File: src/rtl/dma_channel_arbiter_pkg.sv
// Shared types for the DMA channel arbiter: FSM states, channel encoding and
// one-hot helper.
package dma_channel_arbiter_pkg;

    localparam int NUM_CH = 4;

    typedef enum logic [1:0] {
        ARB_IDLE,
        ARB_REQ,
        ARB_GRANT,
        ARB_RELEASE
    } ARB_STATE_e;

    typedef enum logic [1:0] {
        CH0,
        CH1,
        CH2,
        CH3
    } CHANNEL_SELECT_e;

    function automatic logic [NUM_CH-1:0] ch_onehot(input logic [1:0] ch);
        return NUM_CH'(1) << ch;
    endfunction

endpackage

File: src/rtl/dma_channel_arbiter_if.sv
// Request, hold-handshake and grant signals between the arbiter and its
// environment (command/mask registers, CPU hold logic, timing FSM).
interface dma_channel_arbiter_if;
    import dma_channel_arbiter_pkg::*;

    logic [NUM_CH-1:0] DREQ;
    logic              DREQ_SENSE_LOW;
    logic              DACK_SENSE_HIGH;
    logic              ROTATE_PRIORITY;
    logic              CTRL_DISABLE;
    logic [NUM_CH-1:0] MASK;
    logic [NUM_CH-1:0] SW_REQ;
    logic              HLDA;
    logic              EOS;
    logic              HRQ;
    logic [NUM_CH-1:0] DACK;
    logic              GRANT_VALID;
    CHANNEL_SELECT_e   GRANT_CH;

    modport master (
        input  DREQ, DREQ_SENSE_LOW, DACK_SENSE_HIGH, ROTATE_PRIORITY,
               CTRL_DISABLE, MASK, SW_REQ, HLDA, EOS,
        output HRQ, DACK, GRANT_VALID, GRANT_CH
    );

    modport slave (
        output DREQ, DREQ_SENSE_LOW, DACK_SENSE_HIGH, ROTATE_PRIORITY,
               CTRL_DISABLE, MASK, SW_REQ, HLDA, EOS,
        input  HRQ, DACK, GRANT_VALID, GRANT_CH
    );

endinterface

File: src/rtl/dma_channel_arbiter_prio_enc.sv
// Combinational priority pick: rotate so the pointer channel sits at bit 0,
// take the lowest set bit, then rotate the index back.
module dma_priority_encoder
    import dma_channel_arbiter_pkg::*;
(
    input  logic [NUM_CH-1:0] req,
    input  logic [1:0]        pointer,
    output logic [1:0]        winner,
    output logic              any
);

    logic [NUM_CH-1:0] req_rot;
    logic [1:0]        pick;

    genvar gi;
    generate
        for (gi = 0; gi < NUM_CH; gi++) begin : g_rot
            assign req_rot[gi] = req[2'(gi) + pointer];
        end
    endgenerate

    always_comb begin
        pick = 2'd0;
        for (int i = NUM_CH - 1; i >= 0; i--) begin
            if (req_rot[i]) pick = 2'(i);
        end
        winner = pick + pointer;
        any    = |req;
    end

endmodule

File: src/rtl/dma_channel_arbiter.sv
// Conditions DREQ, runs the HRQ/HLDA handshake and holds a one-hot grant
// (driving DACK) for the chosen channel until end of service.
module dma_channel_arbiter
    import dma_channel_arbiter_pkg::*;
(
    input  logic                   CLK,
    input  logic                   RESET_N,
    dma_channel_arbiter_if.master  bus
);

    ARB_STATE_e        state_q, state_d;
    logic [NUM_CH-1:0] dreq_q;
    logic [NUM_CH-1:0] grant_q, grant_d;
    CHANNEL_SELECT_e   grant_ch_q, grant_ch_d;
    logic              hrq_q, hrq_d;
    logic              grant_valid_q, grant_valid_d;
    logic [1:0]        ptr_q, ptr_d;

    logic [NUM_CH-1:0] req;
    logic [1:0]        winner;
    logic              any_req;

    // SW_REQ bypasses both the sense inversion and the mask.
    assign req = ((dreq_q ^ {NUM_CH{bus.DREQ_SENSE_LOW}}) & ~bus.MASK) | bus.SW_REQ;

    dma_priority_encoder u_prio (
        .req     (req),
        .pointer (ptr_q),
        .winner  (winner),
        .any     (any_req)
    );

    always_comb begin
        state_d       = state_q;
        grant_d       = grant_q;
        grant_ch_d    = grant_ch_q;
        hrq_d         = hrq_q;
        grant_valid_d = grant_valid_q;
        ptr_d         = ptr_q;

        unique case (state_q)
            ARB_IDLE: begin
                if (any_req && !bus.CTRL_DISABLE) begin
                    state_d = ARB_REQ;
                    hrq_d   = 1'b1;
                end
            end
            ARB_REQ: begin
                if (bus.CTRL_DISABLE) begin
                    state_d = ARB_RELEASE;
                    hrq_d   = 1'b0;
                end else if (bus.HLDA) begin
                    if (any_req) begin
                        state_d       = ARB_GRANT;
                        grant_d       = ch_onehot(winner);
                        grant_ch_d    = CHANNEL_SELECT_e'(winner);
                        grant_valid_d = 1'b1;
                    end else begin
                        state_d = ARB_RELEASE;
                        hrq_d   = 1'b0;
                    end
                end
            end
            ARB_GRANT: begin
                // EOS wins over a simultaneous HLDA drop so the pointer still rotates.
                if (bus.EOS) begin
                    state_d       = ARB_RELEASE;
                    grant_d       = '0;
                    grant_valid_d = 1'b0;
                    hrq_d         = 1'b0;
                    ptr_d         = grant_ch_q + 2'd1;
                end else if (!bus.HLDA) begin
                    state_d       = ARB_IDLE;
                    grant_d       = '0;
                    grant_valid_d = 1'b0;
                    hrq_d         = 1'b0;
                end
            end
            ARB_RELEASE: begin
                hrq_d = 1'b0;
                if (!bus.HLDA) state_d = ARB_IDLE;
            end
            default: state_d = ARB_IDLE;
        endcase

        if (!bus.ROTATE_PRIORITY) ptr_d = 2'd0;
    end

    always_ff @(posedge CLK or negedge RESET_N) begin
        if (!RESET_N) begin
            state_q       <= ARB_IDLE;
            dreq_q        <= '0;
            grant_q       <= '0;
            grant_ch_q    <= CH0;
            hrq_q         <= 1'b0;
            grant_valid_q <= 1'b0;
            ptr_q         <= 2'd0;
        end else begin
            state_q       <= state_d;
            dreq_q        <= bus.DREQ;
            grant_q       <= grant_d;
            grant_ch_q    <= grant_ch_d;
            hrq_q         <= hrq_d;
            grant_valid_q <= grant_valid_d;
            ptr_q         <= ptr_d;
        end
    end

    assign bus.HRQ         = hrq_q;
    assign bus.GRANT_VALID = grant_valid_q;
    assign bus.GRANT_CH    = grant_ch_q;
    assign bus.DACK        = grant_q ^ {NUM_CH{~bus.DACK_SENSE_HIGH}};

endmodule

File: src/flat_wrapper.sv
// flat-port wrapper written by rule: the top's interface ports become plain ports
module dma_channel_arbiter_flat import dma_channel_arbiter_pkg::*;
  (CLK, RESET_N, bus_DREQ, bus_DREQ_SENSE_LOW, bus_DACK_SENSE_HIGH, bus_ROTATE_PRIORITY, bus_CTRL_DISABLE, bus_MASK, bus_SW_REQ, bus_HLDA, bus_EOS, bus_HRQ, bus_DACK, bus_GRANT_VALID, bus_GRANT_CH);
  dma_channel_arbiter_if bus_i ();
  input  logic CLK;
  input  logic RESET_N;
  input wire logic [$bits(bus_i.DREQ)-1:0] bus_DREQ;
  input wire logic [$bits(bus_i.DREQ_SENSE_LOW)-1:0] bus_DREQ_SENSE_LOW;
  input wire logic [$bits(bus_i.DACK_SENSE_HIGH)-1:0] bus_DACK_SENSE_HIGH;
  input wire logic [$bits(bus_i.ROTATE_PRIORITY)-1:0] bus_ROTATE_PRIORITY;
  input wire logic [$bits(bus_i.CTRL_DISABLE)-1:0] bus_CTRL_DISABLE;
  input wire logic [$bits(bus_i.MASK)-1:0] bus_MASK;
  input wire logic [$bits(bus_i.SW_REQ)-1:0] bus_SW_REQ;
  input wire logic [$bits(bus_i.HLDA)-1:0] bus_HLDA;
  input wire logic [$bits(bus_i.EOS)-1:0] bus_EOS;
  output wire logic [$bits(bus_i.HRQ)-1:0] bus_HRQ;
  output wire logic [$bits(bus_i.DACK)-1:0] bus_DACK;
  output wire logic [$bits(bus_i.GRANT_VALID)-1:0] bus_GRANT_VALID;
  output wire logic [$bits(bus_i.GRANT_CH)-1:0] bus_GRANT_CH;
  assign bus_i.DREQ = bus_DREQ;
  assign bus_i.DREQ_SENSE_LOW = bus_DREQ_SENSE_LOW;
  assign bus_i.DACK_SENSE_HIGH = bus_DACK_SENSE_HIGH;
  assign bus_i.ROTATE_PRIORITY = bus_ROTATE_PRIORITY;
  assign bus_i.CTRL_DISABLE = bus_CTRL_DISABLE;
  assign bus_i.MASK = bus_MASK;
  assign bus_i.SW_REQ = bus_SW_REQ;
  assign bus_i.HLDA = bus_HLDA;
  assign bus_i.EOS = bus_EOS;
  assign bus_HRQ = bus_i.HRQ;
  assign bus_DACK = bus_i.DACK;
  assign bus_GRANT_VALID = bus_i.GRANT_VALID;
  assign bus_GRANT_CH = bus_i.GRANT_CH;
  dma_channel_arbiter u_core (.CLK(CLK), .RESET_N(RESET_N), .bus(bus_i));
endmodule
File: config.mk
export PLATFORM = ihp-sg13g2
export DESIGN_NAME = dma_channel_arbiter_flat
export DESIGN_NICKNAME = d
export VERILOG_FILES = /design/src/rtl/dma_channel_arbiter_pkg.sv /design/src/rtl/dma_channel_arbiter_if.sv /design/src/rtl/dma_channel_arbiter_prio_enc.sv /design/src/rtl/dma_channel_arbiter.sv /design/src/flat_wrapper.sv
export SDC_FILE = /design/constraint.sdc
export NUM_CORES = 1
export LEC_CHECK = 0
export ABC_AREA = 1
export BUFFER_PORTS_ARGS = -buffer_cell sg13g2_buf_4
export CORE_AREA = 18 18 81 84
export CTS_BUF_LIST = sg13g2_buf_4
export DETAILED_ROUTE_END_ITERATION = 12
export DIE_AREA = 0 0 99 102
export PLACE_DENSITY = 0.75
export RECOVER_POWER = 25
export SLEW_MARGIN = 20
export SYNTH_ARGS = -nofsm -noshare
export SYNTH_HDL_FRONTEND = slang
export SYNTH_SLANG_ARGS = --single-unit
File: constraint.sdc
create_clock -name CLK -period 3 [get_ports CLK]
set_input_delay 0.15 -clock CLK [delete_from_list [all_inputs] [get_ports CLK]]
set_output_delay 0.15 -clock CLK [all_outputs]
set_load 0.03 [all_outputs]
Word-level counts from Yosys, hierarchy flattened
Index checks and enable logic that the tools add are counted.

Word-level logic and storage cells: 85. Latch bits: 0. Bits in writable memories: 0. Bits in read-only memories: 0. Memories: 0. Flip-flop bits (word level): 16. Input bits: 20.

Equality and inequality tests: 12. $mul: 0. Magnitude comparators: 4. Bitwise logic cells: 7. Reductions and logical operators: 10. Mux-type cells: 39. Shifts and indexed selects: 1. Add/subtract/negate cells: 5. Divide/modulo/power cells: 0.

Operator list (number): 2-to-1 mux 2 bit (12); 2-to-1 mux 4 bit (5); 2-to-1 mux 1 bit (14); < comparator 2 x 3 -> 1 bit, second input constant (4); inequality test 3 bit, second input constant (3); binary-select mux 1 bit (select 2 bit) (4); inequality test 2 x 1 -> 1 bit, second input constant (4); case mux 2 bit (4 select lines) (1); case mux 4 bit (2 select lines) (1); AND reduction 4 bit (2); bitwise XOR 4 bit (2); AND reduction 5 bit (1); adder 2 bit, first input constant (2); bitwise AND 4 bit (1); == test 2 bit, second input constant (2); inequality test 2 bit, second input constant (2); NOT 4 bit (1); OR 4 bit (1); case mux 1 bit (4 select lines) (1); AND reduction 2 bit (2); OR reduction 4 bit (1); left shift 1 x 2 -> 4 bit, first input constant (1); adder 1 x 2 -> 2 bit, first input constant (1); adder 2 x 1 -> 2 bit, second input constant (1); other kinds (8) (9).

Depth between registers and ports, before layout
Gate-level depths: netlist (run 1).

Depth after elaboration: 15. Gate-level depth with buffers: 15. Depth with buffers taken out: 15.

Modules after synthesis
A second synthesis (run 1) with hierarchy kept.

Cells, all modules: 167. Area, all modules: 2063.0 sq um.

By module, submodules not included: dma_channel_arbiter (times used 1, sequential area each 783.8 sq um, area each 1522.3 sq um, cells each 105); dma_priority_encoder (times used 1, sequential area each 0.0 sq um, area each 540.7 sq um, cells each 62).

Worst setup path after synthesis (run 1)
OpenSTA, ideal clock, no wires.

Kind: flip-flop to flip-flop. Start: reg u_core.ptr_q[0]. End: reg u_core.grant_q[0]. Data arrival time: 1034 ps. Required time: 2884 ps. Stages on the path, launching flop included: 10. Clock period less this slack: 1150 ps. Setup time: 116 ps. Slack: 1850 ps. Buffers on the path: 0. Cell sequence: dfrbpq_1 xor2_1 mux2_2 nand2_2 nand3_1 inv_1 nand2_2 nand2_1 nand2_1 nand2_1.

Longest elaborated chain between the ends: 13.

Ends and longest elaborated chain: start, declared (line dma_channel_arbiter.sv:17) `logic [1:0] ptr_q, ptr_d;`; start signal, assigned (line dma_channel_arbiter.sv:105) `ptr_q <= ptr_d;`; adder 2 bit (line dma_channel_arbiter_prio_enc.sv:18) `assign req_rot[gi] = req[2'(gi) + pointer];`; binary-select mux 1 bit (select 2 bit) (line dma_channel_arbiter_prio_enc.sv:18); 2-to-1 mux 1 bit (implied by the code) (line dma_channel_arbiter_prio_enc.sv:18); 2-to-1 mux 2 bit (4 in series) (line dma_channel_arbiter_prio_enc.sv:25) `if (req_rot[i]) pick = 2'(i);`; adder 2 bit * (line dma_channel_arbiter_prio_enc.sv:27) `winner = pick + pointer;`; left shift 1 x 2 -> 4 bit * (line dma_channel_arbiter_pkg.sv:22) `return NUM_CH'(1) << ch;`; 2-to-1 mux 4 bit * (line dma_channel_arbiter.sv:53) `if (any_req) begin`; 2-to-1 mux 4 bit * (line dma_channel_arbiter.sv:52) `end else if (bus.HLDA) begin`; 2-to-1 mux 4 bit * (line dma_channel_arbiter.sv:49) `if (bus.CTRL_DISABLE) begin`; case mux 4 bit (2 select lines) * (line dma_channel_arbiter.sv:41) `unique case (state_q)`; end signal, assigned (line dma_channel_arbiter.sv:101) `grant_q <= grant_d;`; end, declared (line dma_channel_arbiter.sv:13) `logic [NUM_CH-1:0] grant_q, grant_d;`.

Every way passes the cells marked *; elsewhere a longest branch is shown, timed or not. The select of a mux whose other input is x is not followed. A chain may end at the register's enable or synchronous reset.

Final worst setup path (run 1)
Same ends and word-level chain as after synthesis.

==> results of run 1 <==
cells by family after synthesis:
group           count (synthesis)  synth area share
flops                          16             0.410
xor+xnor                        6            0.0455
mux                             2            0.0199
simple gates                   81             0.374
compound gates                 15            0.0854
buf+inv                        19            0.0655
layout by cell type (no fill, tap or decap), drive strengths merged, types with 3 or more instances in the layout:
| master | count |
|---|---|
| a21oi | 8 |
| nand2b | 5 |
| buf | 30 |
| xnor2 | 4 |
| nand2 | 44 |
| dlygate4sd2 | 4 |
| nor3 | 3 |
| nor2 | 5 |
| o21ai | 5 |
| nand3 | 21 |
| inv | 19 |
| dfrbpq | 16 |
worst max-delay path: cells and delay by family, from the launching register on:
family           cells  cell delay, ns
multiplexers         1            0.24
flip-flops           1            0.27
AND/OR/NAND/NOR      6            0.47
XOR/XNOR             1            0.23
per-layer routing:
metal | track usage | up-vias | part of all wire
Metal3 | 0.0721 | 28 | 0.39
Metal5 | 0 | - | 0
Metal4 | 0.000940 | 0 | 0.034
Metal2 | 0.147 | 418 | 0.58
Metal1 | - | 534 | -
worst max-delay path by stage:
stage | start | to | slack (ns)
2_1_floorplan | u_core.ptr_q[0] | u_core.grant_q[0] | 1.85
3_3_place_gp | u_core.ptr_q[0] | u_core.grant_q[0] | 1.71
3_5_place_dp | u_core.ptr_q[0] | u_core.grant_q[0] | 1.69
4_1_cts | u_core.ptr_q[0] | u_core.grant_q[0] | 1.68
5_1_grt | u_core.ptr_q[0] | u_core.grant_q[2] | 1.54
6_report | u_core.ptr_q[0] | u_core.grant_q[0] | 1.68
flip-flops by register name, indices dropped and copies added, names as in the netlist:
name,cells
u_core.bus.GRANT_CH,2
u_core.bus.GRANT_VALID,1
u_core.bus.HRQ,1
u_core.dreq_q,4
u_core.grant_q,4
u_core.ptr_q,2
u_core.state_q,2
stage by stage:
stage / total power, mW / cell area (sq um)
finish: 0.769 / 2380
global route: 0.816 / 2380
CTS: 0.777 / 2390
detailed placement: 0.668 / 2320
global placement: 0.658 / 2320
floorplan: 0.569 / 1910
cells in the mapped netlist:
cell type / count / share of area
a21o_1: 1 / 0.0066
nor2b_1: 2 / 0.0095
nand2_1: 33 / 0.13
nand3_1: 21 / 0.10
inv_1: 13 / 0.037
nand2_2: 11 / 0.063
mux2_2: 1 / 0.010
nor2_1: 4 / 0.015
nor3_1: 3 / 0.014
o21ai_1: 5 / 0.024
nand3b_1: 1 / 0.0066
nand2b_2: 4 / 0.030
a21oi_1: 4 / 0.019
nand2b_1: 1 / 0.0047
dfrbpq_1: 16 / 0.41
xor2_1: 2 / 0.015
nor2_2: 1 / 0.0057
inv_2: 5 / 0.019
mux2_1: 1 / 0.0095
xnor2_1: 4 / 0.030
a21oi_2: 4 / 0.030
inv_8: 1 / 0.0095
a22oi_1: 1 / 0.0057
power groups by stage:
stage	sequential [mW]	combinational [mW]	clock (mW)
floorplan	0.404	0.165	0
global placement	0.391	0.267	0
detailed placement	0.393	0.275	0
CTS	0.390	0.277	0.110
global route	0.394	0.304	0.119
finish	0.390	0.272	0.107
area by class of cell:
type                    count  share of cell area
flip-flops and latches     16               0.329
multi-input cells         104               0.421
repair buffers             29               0.167
inverters                  19              0.0525
clock buffers               5              0.0304
==> summary.txt, run 1 <==
Yosys warnings: 1
# DRC: 0
P_leak: 114 nW
Post-Layout Cell Count: 173
Die ar.: 10100 sq um
Critical register-to-register path startpoint: u_core.ptr_q[0]
Via total after detailed routing: 980
Initial antenna violation count: 0
GRT Util Overall: 0.0531
Vias per cell: 5.66
Most Frequent Cell on Critical Path: nand2_1
Final setup viols: 0
Status: finished clean
Max Slew Vio Count: 0
WHS Endpoint: u_core.ptr_q[0]
Post-CTS setup buffers: 0
Largest net degree at the start of global routing: 9
Post-cts repair resize count: 0
Input/output buffers: 27
Logic pwr share: 0.354
Clock power frac: 0.139
Routed wl Metal3: 1.34 mm
Worst slack at placement: 1.69 ns
Hold_sp: bus_ROTATE_PRIORITY
Antenna-violating nets left: 0
CP Max Fanout: 7
Post-Syn Instances: 139
Well tap count: 0
Period utilization: 0.441
Finished Core Util: 0.595
Switching pwr: 0.225 mW
Rows: 17
PD cells: 323 nW/um^2
Worst slew margin: 0.914
Vias in the first global route: 1012
Antenna diode count: 0
Max-fanout violation count: 0
Critical path's slowest cell: dfrbpq_1
Shortest period the worst path allows: 1.32 ns
Peak supply drop: 3.45 mV
Mapped Nets: 159
1st-pass router iterations: 4
Critical Path Max Stage Delay: 0.27 ns
Final WL: 3.47 mm
Worst Reg2Reg Path Length in Cells: 8
Synth Cell Area: 1910 sq um
H-Tree Level Count: 2
Synth unique cells: 23
Metal2 WL: 2.01 mm
Worst slew pin tran: 0.215 ns
Setup_tns: 0 ns
Global-route wire length before repair: 5.86 mm
GP Congestion: 0.480
Maximum clock rate: 755 MHz
Fin Clk Skew: 0.00202 ns
# fillers: 228
CTS Buffer Depth: 2
Max-cap violations: 0
End of the worst register-to-register path: u_core.grant_q[0]
Area Overhead vs Synth: 24.7%
Internal cell power: 0.544 mW
WS Path Type: register to register
Syn avg cell area: 13.8 sq um
Multi-input logic area: 1000 sq um
Seq/Total Area, Yosys: 0.410
Yosys reg bits: 16
Hold-fix buffers at CTS: 0
Die Span X: 99 um
CTS tree: built
Tightest Hold Check Type: input pin to register
Register Area: 784 sq um
Sw frac: 0.292
IO Count: 28
Ratio of cells with drive above 1 in the final layout: 0.312
Metal4 wire len: 118 um
Worst setup EP type: register
Root Buffer: buf_4
Critical-path cell list: xor2_1 > mux2_2 > nand2_2 > nand3_1 > nand3_1 > nand2_1 > nand2_1 > nand2_1
Hold Slack: 0.142 ns
RSZ-0062 raised after global routing: no
Core Area: 4010 sq um
Die Span Y: 102 um
Average wire per standard cell: 20.1 um
Worst-path clk slew: 0.04 ns
Worst EP required: 3.07 ns
Crit path DAT: 1.39 ns
Reg power frac: 0.507
Global route total overflow: 0
Post-DP HPWL: 3.04 mm
CTS buffer count: 5
R2R Setup Slk: 1.68 ns
Insertion delay to the later sink of the worst-skew pair: 0.18 ns
Hold Path Stages: 3
Initial DRC count: 62
# clock sinks: 16
Worst setup SP type: register
Initial Util: 0.477
Dpl cells: 168
Final nets: 195
Final Worst Setup Slack: 1.68 ns
Hold Fails Final Rpt: 0
Note: power is estimated with default switching activity, not from simulation.
==> run 2: changes to the inputs <==
Settings changed: ABC_AREA 1 to 0, PLACE_DENSITY 0.75 to 0.69.
Clock period 3 ns to 1.4 ns, I/O delays scaled along.
==> run 2 against run 1 <==
  * Via count down 12%
  * Sequential share of layout area up 1.3 points
  * Power up 100%
  * Worst setup slack worse by 1.6 ns
  * Hold slack worse by 0.11 ns
  * Register-to-register slack worse by 1.6 ns
  * Synthesized cell count down 22%
  * Clock skew up 0.0025 ns
  * Largest power group unchanged
  * Highest routed layer unchanged
==> summary.txt, run 2 <==
Seq/Total Area, Yosys: 0.461 (was 0.410)
Synth unique cells: 25 (was 23)
GP Congestion: 0.499 (was 0.480)
# fillers: 222 (was 228)
H-Tree Level Count: 2 (unchanged)
Insertion delay to the later sink of the worst-skew pair: 0.18 ns (about the same)
CTS tree: built (unchanged)
Dominant synthesized flop cell: dfrbpq_1 (unchanged)
GRT Util Overall: 0.0519 (was 0.0531)
Average wire per standard cell: 21.9 um (was 20.1 um)
Max Slew Vio Count: 0 (unchanged)
Registers with the most flip-flops: u_core.dreq_q (4), u_core.grant_q (4) (unchanged)
Yosys top cell by area: dfrbpq_1 (unchanged)
Vias in the first global route: 897 (was 1012)
Initial DRC count: 26 (was 62)
Synth top area share: 0.461 (was 0.410)
Worst setup EP type: register (unchanged)
Ratio of cells with drive above 1 in the final layout: 0.265 (was 0.312)
Tightest Hold Check Type: input pin to register (unchanged)
Initial Util: 0.424 (was 0.477)
Global route total overflow: 0 (unchanged)
Worst EP required: 1.45 ns (was 3.07 ns)
Largest net degree at the start of global routing: 9 (unchanged)
Peak supply drop: 2.90 mV (was 3.45 mV)
Well tap count: 0 (unchanged)
Core Area: 4010 sq um (unchanged)
Worst slew pin tran: 0.216 ns (was 0.215 ns)
Most Frequent Cell on Critical Path: a21oi_2 (was nand2_1)
Status: finished clean (unchanged)
Die Span X: 99 um (unchanged)
Post-synthesis mux area share: 0 (was 0.0199)
PD cells: 679 nW/um^2 (was 323 nW/um^2)
CTS Buffer Depth: 2 (unchanged)
Via total after detailed routing: 865 (was 980)
Max-cap violations: 0 (unchanged)
Vias per cell: 5.58 (was 5.66)
1st-pass router iterations: 4 (unchanged)
Worst slew margin: 0.914 (about the same)
XOR/XNOR share of the synthesized area: 0.0768 (was 0.0455)
Critical-path cell list: xor2_1 > a21oi_2 > and2_2 > a21oi_2 > nand3_1 > buf_1 > or2_1 > o21ai_1 (was xor2_1 > mux2_2 > nand2_2 > nand3_1 > nand3_1 > nand2_1 > nand2_1 > nand2_1)
WS Path Type: register to register (unchanged)
Shortest period the worst path allows: 1.30 ns (was 1.32 ns)
# clock sinks: 16 (unchanged)
Pwr Total: 1.56 mW (was 0.769 mW)
CTS buffer count: 5 (unchanged)
Fin Clk Skew: 0.00453 ns (was 0.00202 ns)
Syn avg cell area: 15.6 sq um (was 13.8 sq um)
Antenna diode count: 0 (unchanged)
Final nets: 177 (was 195)
Initial antenna violation count: 0 (unchanged)
Largest cells by area after synthesis: dfrbpq_1, o21ai_1, a21oi_1 (was dfrbpq_1, nand2_1, nand3_1)
P_leak: 123 nW (was 114 nW)
# DRC: 0 (unchanged)
CP Max Fanout: 5 (was 7)
Maximum clock rate: 767 MHz (was 755 MHz)
Synth cell count leaders: dfrbpq_1, o21ai_1, nand2_1, a21oi_1 (was nand2_1, nand3_1, dfrbpq_1, inv_1, nand2_2)
Root Buffer: buf_4 (unchanged)
Finished Cell Area: 2300 sq um (was 2380 sq um)
Input/output buffers: 27 (unchanged)
Die ar.: 10100 sq um (unchanged)
Post-DP HPWL: 2.63 mm (was 3.04 mm)
Die Span Y: 102 um (unchanged)
Final setup viols: 0 (unchanged)
Most frequent cells in the layout: buf_4, o21ai_1, dfrbpq_1 (was nand2_1, buf_4, nand3_1)
Period utilization: 0.931 (was 0.441)
Max-fanout violation count: 0 (unchanged)
Post-DP Area: 2100 sq um (was 2320 sq um)
Critical path's slowest cell: nand3_1 (was dfrbpq_1)
Hold Fails Final Rpt: 0 (unchanged)
Critical Path Max Stage Delay: 0.20 ns (was 0.27 ns)
Global-route wire length before repair: 5.56 mm (was 5.86 mm)
Crit path DAT: 1.36 ns (was 1.39 ns)
Yosys warnings: 1 (unchanged)
Leading cell type in the layout, fill and taps excluded: buf_4 (was nand2_1)
Worst Reg2Reg Path Length in Cells: 8 (unchanged)
Hold Path Stages: 2 (was 3)
Synth Cell Area: 1700 sq um (was 1910 sq um)
Fraction of the mapped netlist area in compound gates: 0.205 (was 0.0854)
Final WL: 3.39 mm (was 3.47 mm)
Largest family of logic cells by synthesized area: simple AND/OR/NAND/NOR gates (unchanged)
Yosys reg bits: 16 (unchanged)
Antenna-violating nets left: 0 (unchanged)
Worst setup SP type: register (unchanged)
Post-Syn Instances: 109 (was 139)
Worst-path clk slew: 0.04 ns (about the same)
IO Count: 28 (unchanged)
Rows: 17 (unchanged)
Mapped Nets: 129 (was 159)
Area Overhead vs Synth: 35.0% (was 24.7%)
Simple-Gate Fraction of Synth Area: 0.226 (was 0.374)
-- run 2: stage by stage --
stage	cells	worst slack, ns	hold WS [ns]	utilization	TNS [ns]
global placement	138	0.140	0.162	0.524	0
detailed placement	138	0.103	0.162	0.524	0
finish	155	0.0960	0.0315	0.572	0
global route	155	-0.00853	0.0166	0.572	-0.00853
CTS	147	0.0994	0.0269	0.558	0
floorplan	109	0.301	0.102	-	0
-- run 2: report_power, final --
group | total (mW) | internal (mW) | switching (mW)
logic | 0.461 | 0.223 | 0.237
registers | 0.862 | 0.776 | 0.0858
clock network | 0.237 | 0.131 | 0.106
-- run 2: final timing paths --
path / start / to / slack, ns
worst max-delay path: u_core.dreq_q[2] / u_core.grant_q[1] / 0.1
min in group asynchronous: RESET_N / u_core.state_q[1] / 0.09
worst min-delay path: bus_ROTATE_PRIORITY / u_core.ptr_q[0] / 0.03
worst max register to register: u_core.dreq_q[2] / u_core.grant_q[1] / 0.1
max in group asynchronous: RESET_N / u_core.bus.GRANT_CH[1] / 1.03
worst min register to register: u_core.grant_q[0] / u_core.grant_q[0] / 0.30
-- run 2: kinds of logic (layout without fill, tap and decap cells) --
logic type,after synthesis,in the layout
buffers and inverters,8,54
DFF,16,16
AOI/OAI and AO/OA,34,34
xor gates and xnor gates,9,9
and+or+nand+nor,42,42
-- run 2: what timing repair did --
item                                    CTS  global route
hold buffers                              4             0
hold endpoints to repair                  4             0
resized for setup                         0             2
endpoints found under the setup margin    0             5
setup buffers                             0             8
-- run 2: layout make-up --
class                   count  area [sq um]  area share
inverters                   7          38.1      0.0166
multi-input cells          85           864       0.376
repair buffers             42           537       0.234
flip-flops and latches     16           784       0.342
clock buffers               5          72.6      0.0316
-- run 2: critical path: cells and delay by family (launching register included) --
family	cells	cell delay, ns
buffers and inverters	1	0.12
AND/OR/NAND/NOR	3	0.43
flip-flops	1	0.19
XOR/XNOR	1	0.16
AO/OA/AOI/OAI	3	0.27
-- run 2: metal layers --
layer	wire length (um)	track usage	vias to the layer above
Metal5	0	0	-
Metal4	12	0	0
Metal3	1320	0.0736	2
Metal2	2060	0.141	385
Metal1	-	-	478
==> run 3: changes to the inputs <==
Settings changed: RECOVER_POWER 25 to not set.
==> run 3 against run 2 <==
  * Register-to-register slack about the same
  * Global-route usage did not move
  * Fmax stayed put
  * Die area stayed put
  * Sequential power about the same
  * Worst setup slack stayed put
  * Critical path type unchanged
  * Critical endpoint unchanged
  * Highest routed layer unchanged
==> summary.txt, run 3 (same netlist as run 2, synthesis figures left out) <==
CTS tree: built (unchanged)
Critical Path Source: u_core.dreq_q[2] (unchanged)
Critical path's slowest cell: nand3_1 (unchanged)
Initial antenna violation count: 0 (unchanged)
Register Area: 784 sq um (unchanged)
Post-DP Area: 2100 sq um (unchanged)
Final nets: 177 (unchanged)
Final WL: 3.39 mm (about the same)
Die Span Y: 102 um (unchanged)
Worst slew margin: 0.914 (unchanged)
Tightest Hold Check Type: input pin to register (unchanged)
Critical path's top delay family: simple AND/OR/NAND/NOR gates (unchanged)
Hold Slack: 0.0315 ns (unchanged)
CP Max Fanout: 5 (unchanged)
Worst EP required: 1.45 ns (about the same)
1st-pass router iterations: 4 (unchanged)
Shortest period the worst path allows: 1.30 ns (unchanged)
Global-route wire length before repair: 5.56 mm (unchanged)
Dpl cells: 138 (unchanged)
Multi-input logic area: 864 sq um (unchanged)
Insertion delay to the later sink of the worst-skew pair: 0.18 ns (about the same)
Max-cap violations: 0 (unchanged)
Vias per cell: 5.58 (unchanged)
Critical register-to-register path startpoint: u_core.dreq_q[2] (unchanged)
Finished Cell Area: 2300 sq um (about the same)
Post-DP HPWL: 2.63 mm (unchanged)
Routed wl Metal3: 1.32 mm (about the same)
Period utilization: 0.931 (unchanged)
Finished Core Util: 0.574 (was 0.572)
Maximum clock rate: 767 MHz (unchanged)
GP Congestion: 0.499 (unchanged)
Worst-path clk slew: 0.04 ns (about the same)
Most frequent cells in the layout: buf_4, o21ai_1, dfrbpq_1 (unchanged)
Ratio of cells with drive above 1 in the final layout: 0.271 (was 0.265)
Peak supply drop: 2.90 mV (unchanged)
Vias in the first global route: 897 (unchanged)
Max-fanout violation count: 0 (unchanged)
End of the worst register-to-register path: u_core.grant_q[1] (unchanged)
# fillers: 221 (was 222)
Pwr Total: 1.56 mW (about the same)
Well tap count: 0 (unchanged)
Die ar.: 10100 sq um (unchanged)
# DRC: 0 (unchanged)
Antenna-violating nets left: 0 (unchanged)
Setup crit end: u_core.grant_q[1] (unchanged)
CTS Buffer Depth: 2 (unchanged)
Rows: 17 (unchanged)
Post-Layout Cell Count: 155 (unchanged)
Worst Reg2Reg Path Length in Cells: 8 (unchanged)
Crit path DAT: 1.36 ns (about the same)
GRT Util Overall: 0.0519 (unchanged)
Worst slack at placement: 0.103 ns (unchanged)
Initial DRC count: 26 (unchanged)
Antenna diode count: 0 (unchanged)
Final Worst Setup Slack: 0.0960 ns (unchanged)
Hold Fails Final Rpt: 0 (unchanged)
H-Tree Level Count: 2 (unchanged)
WS Path Type: register to register (unchanged)
Via total after detailed routing: 865 (unchanged)
Initial Util: 0.424 (unchanged)
IO Count: 28 (unchanged)
Core Area: 4010 sq um (unchanged)
Input/output buffers: 27 (unchanged)
Largest net degree at the start of global routing: 9 (unchanged)
# clock sinks: 16 (unchanged)
Most Frequent Cell on Critical Path: a21oi_2 (unchanged)
Registers with the most flip-flops: u_core.dreq_q (4), u_core.grant_q (4) (unchanged)
Critical path buffers and inverters: 1 (unchanged)
Worst slew pin tran: 0.216 ns (unchanged)
Critical-path cell list: xor2_1 > a21oi_2 > and2_2 > a21oi_2 > nand3_1 > buf_1 > or2_1 > o21ai_1 (unchanged)
R2R Setup Slk: 0.1 ns (about the same)
Max Slew Vio Count: 0 (unchanged)
Root Buffer: buf_4 (unchanged)
PD cells: 677 nW/um^2 (was 679 nW/um^2)
Metal4 wire len: 12 um (unchanged)
Status: finished clean (unchanged)
Setup_tns: 0 ns (unchanged)
Worst setup SP type: register (unchanged)
P_leak: 123 nW (about the same)
Final setup viols: 0 (unchanged)
Critical Path Max Stage Delay: 0.20 ns (about the same)
Fin Clk Skew: 0.00453 ns (unchanged)
Die Span X: 99 um (unchanged)
Area Overhead vs Synth: 35.4% (was 35.0%)
Global route total overflow: 0 (unchanged)
Average wire per standard cell: 21.9 um (about the same)
WP depth: 8 (unchanged)
Leading cell type in the layout, fill and taps excluded: buf_4 (unchanged)
Worst setup EP type: register (unchanged)
CTS buffer count: 5 (unchanged)
Metal2 WL: 2.06 mm (unchanged)
[run 3: how the worst min path moves through the flow]
stage / from / cells after the start / to / slack, ns
floorplan: bus_DREQ[0] / 0 / u_core.dreq_q[0] / 0.10
global placement: bus_DREQ[3] / 1 / u_core.dreq_q[3] / 0.16
detailed placement: bus_DREQ[0] / 1 / u_core.dreq_q[0] / 0.16
CTS: bus_ROTATE_PRIORITY / 2 / u_core.ptr_q[0] / 0.03
global route: bus_ROTATE_PRIORITY / 2 / u_core.ptr_q[0] / 0.02
finish: bus_ROTATE_PRIORITY / 2 / u_core.ptr_q[0] / 0.03
[run 3: final cells by class]
type,count,area share
inverter,7,0.0165
clock buffer,5,0.0315
timing repair buffer,42,0.236
multi-input combinational,85,0.375
sequential,16,0.340
[run 3: metal layers]
metal / part of all wire / vias to the layer above / GRT usage
Metal1: - / 478 / -
Metal2: 0.61 / 385 / 0.141
Metal4: 0.0035 / 0 / 0
Metal5: 0 / - / 0
Metal3: 0.39 / 2 / 0.0736
[run 3: report_power, final]
part           switching (mW)  internal [mW]
Clock                   0.106          0.131
Sequential             0.0858          0.776
Combinational           0.237          0.224
Total                   0.429           1.13
[run 3: what timing repair did]
| item | in CTS | in global routing |
|---|---|---|
| hold buffers | 4 | 0 |
| resized for setup | 0 | 2 |
| setup buffers | 0 | 8 |
| endpoints found under the setup margin | 0 | 5 |
| endpoints found under the hold margin | 4 | 0 |
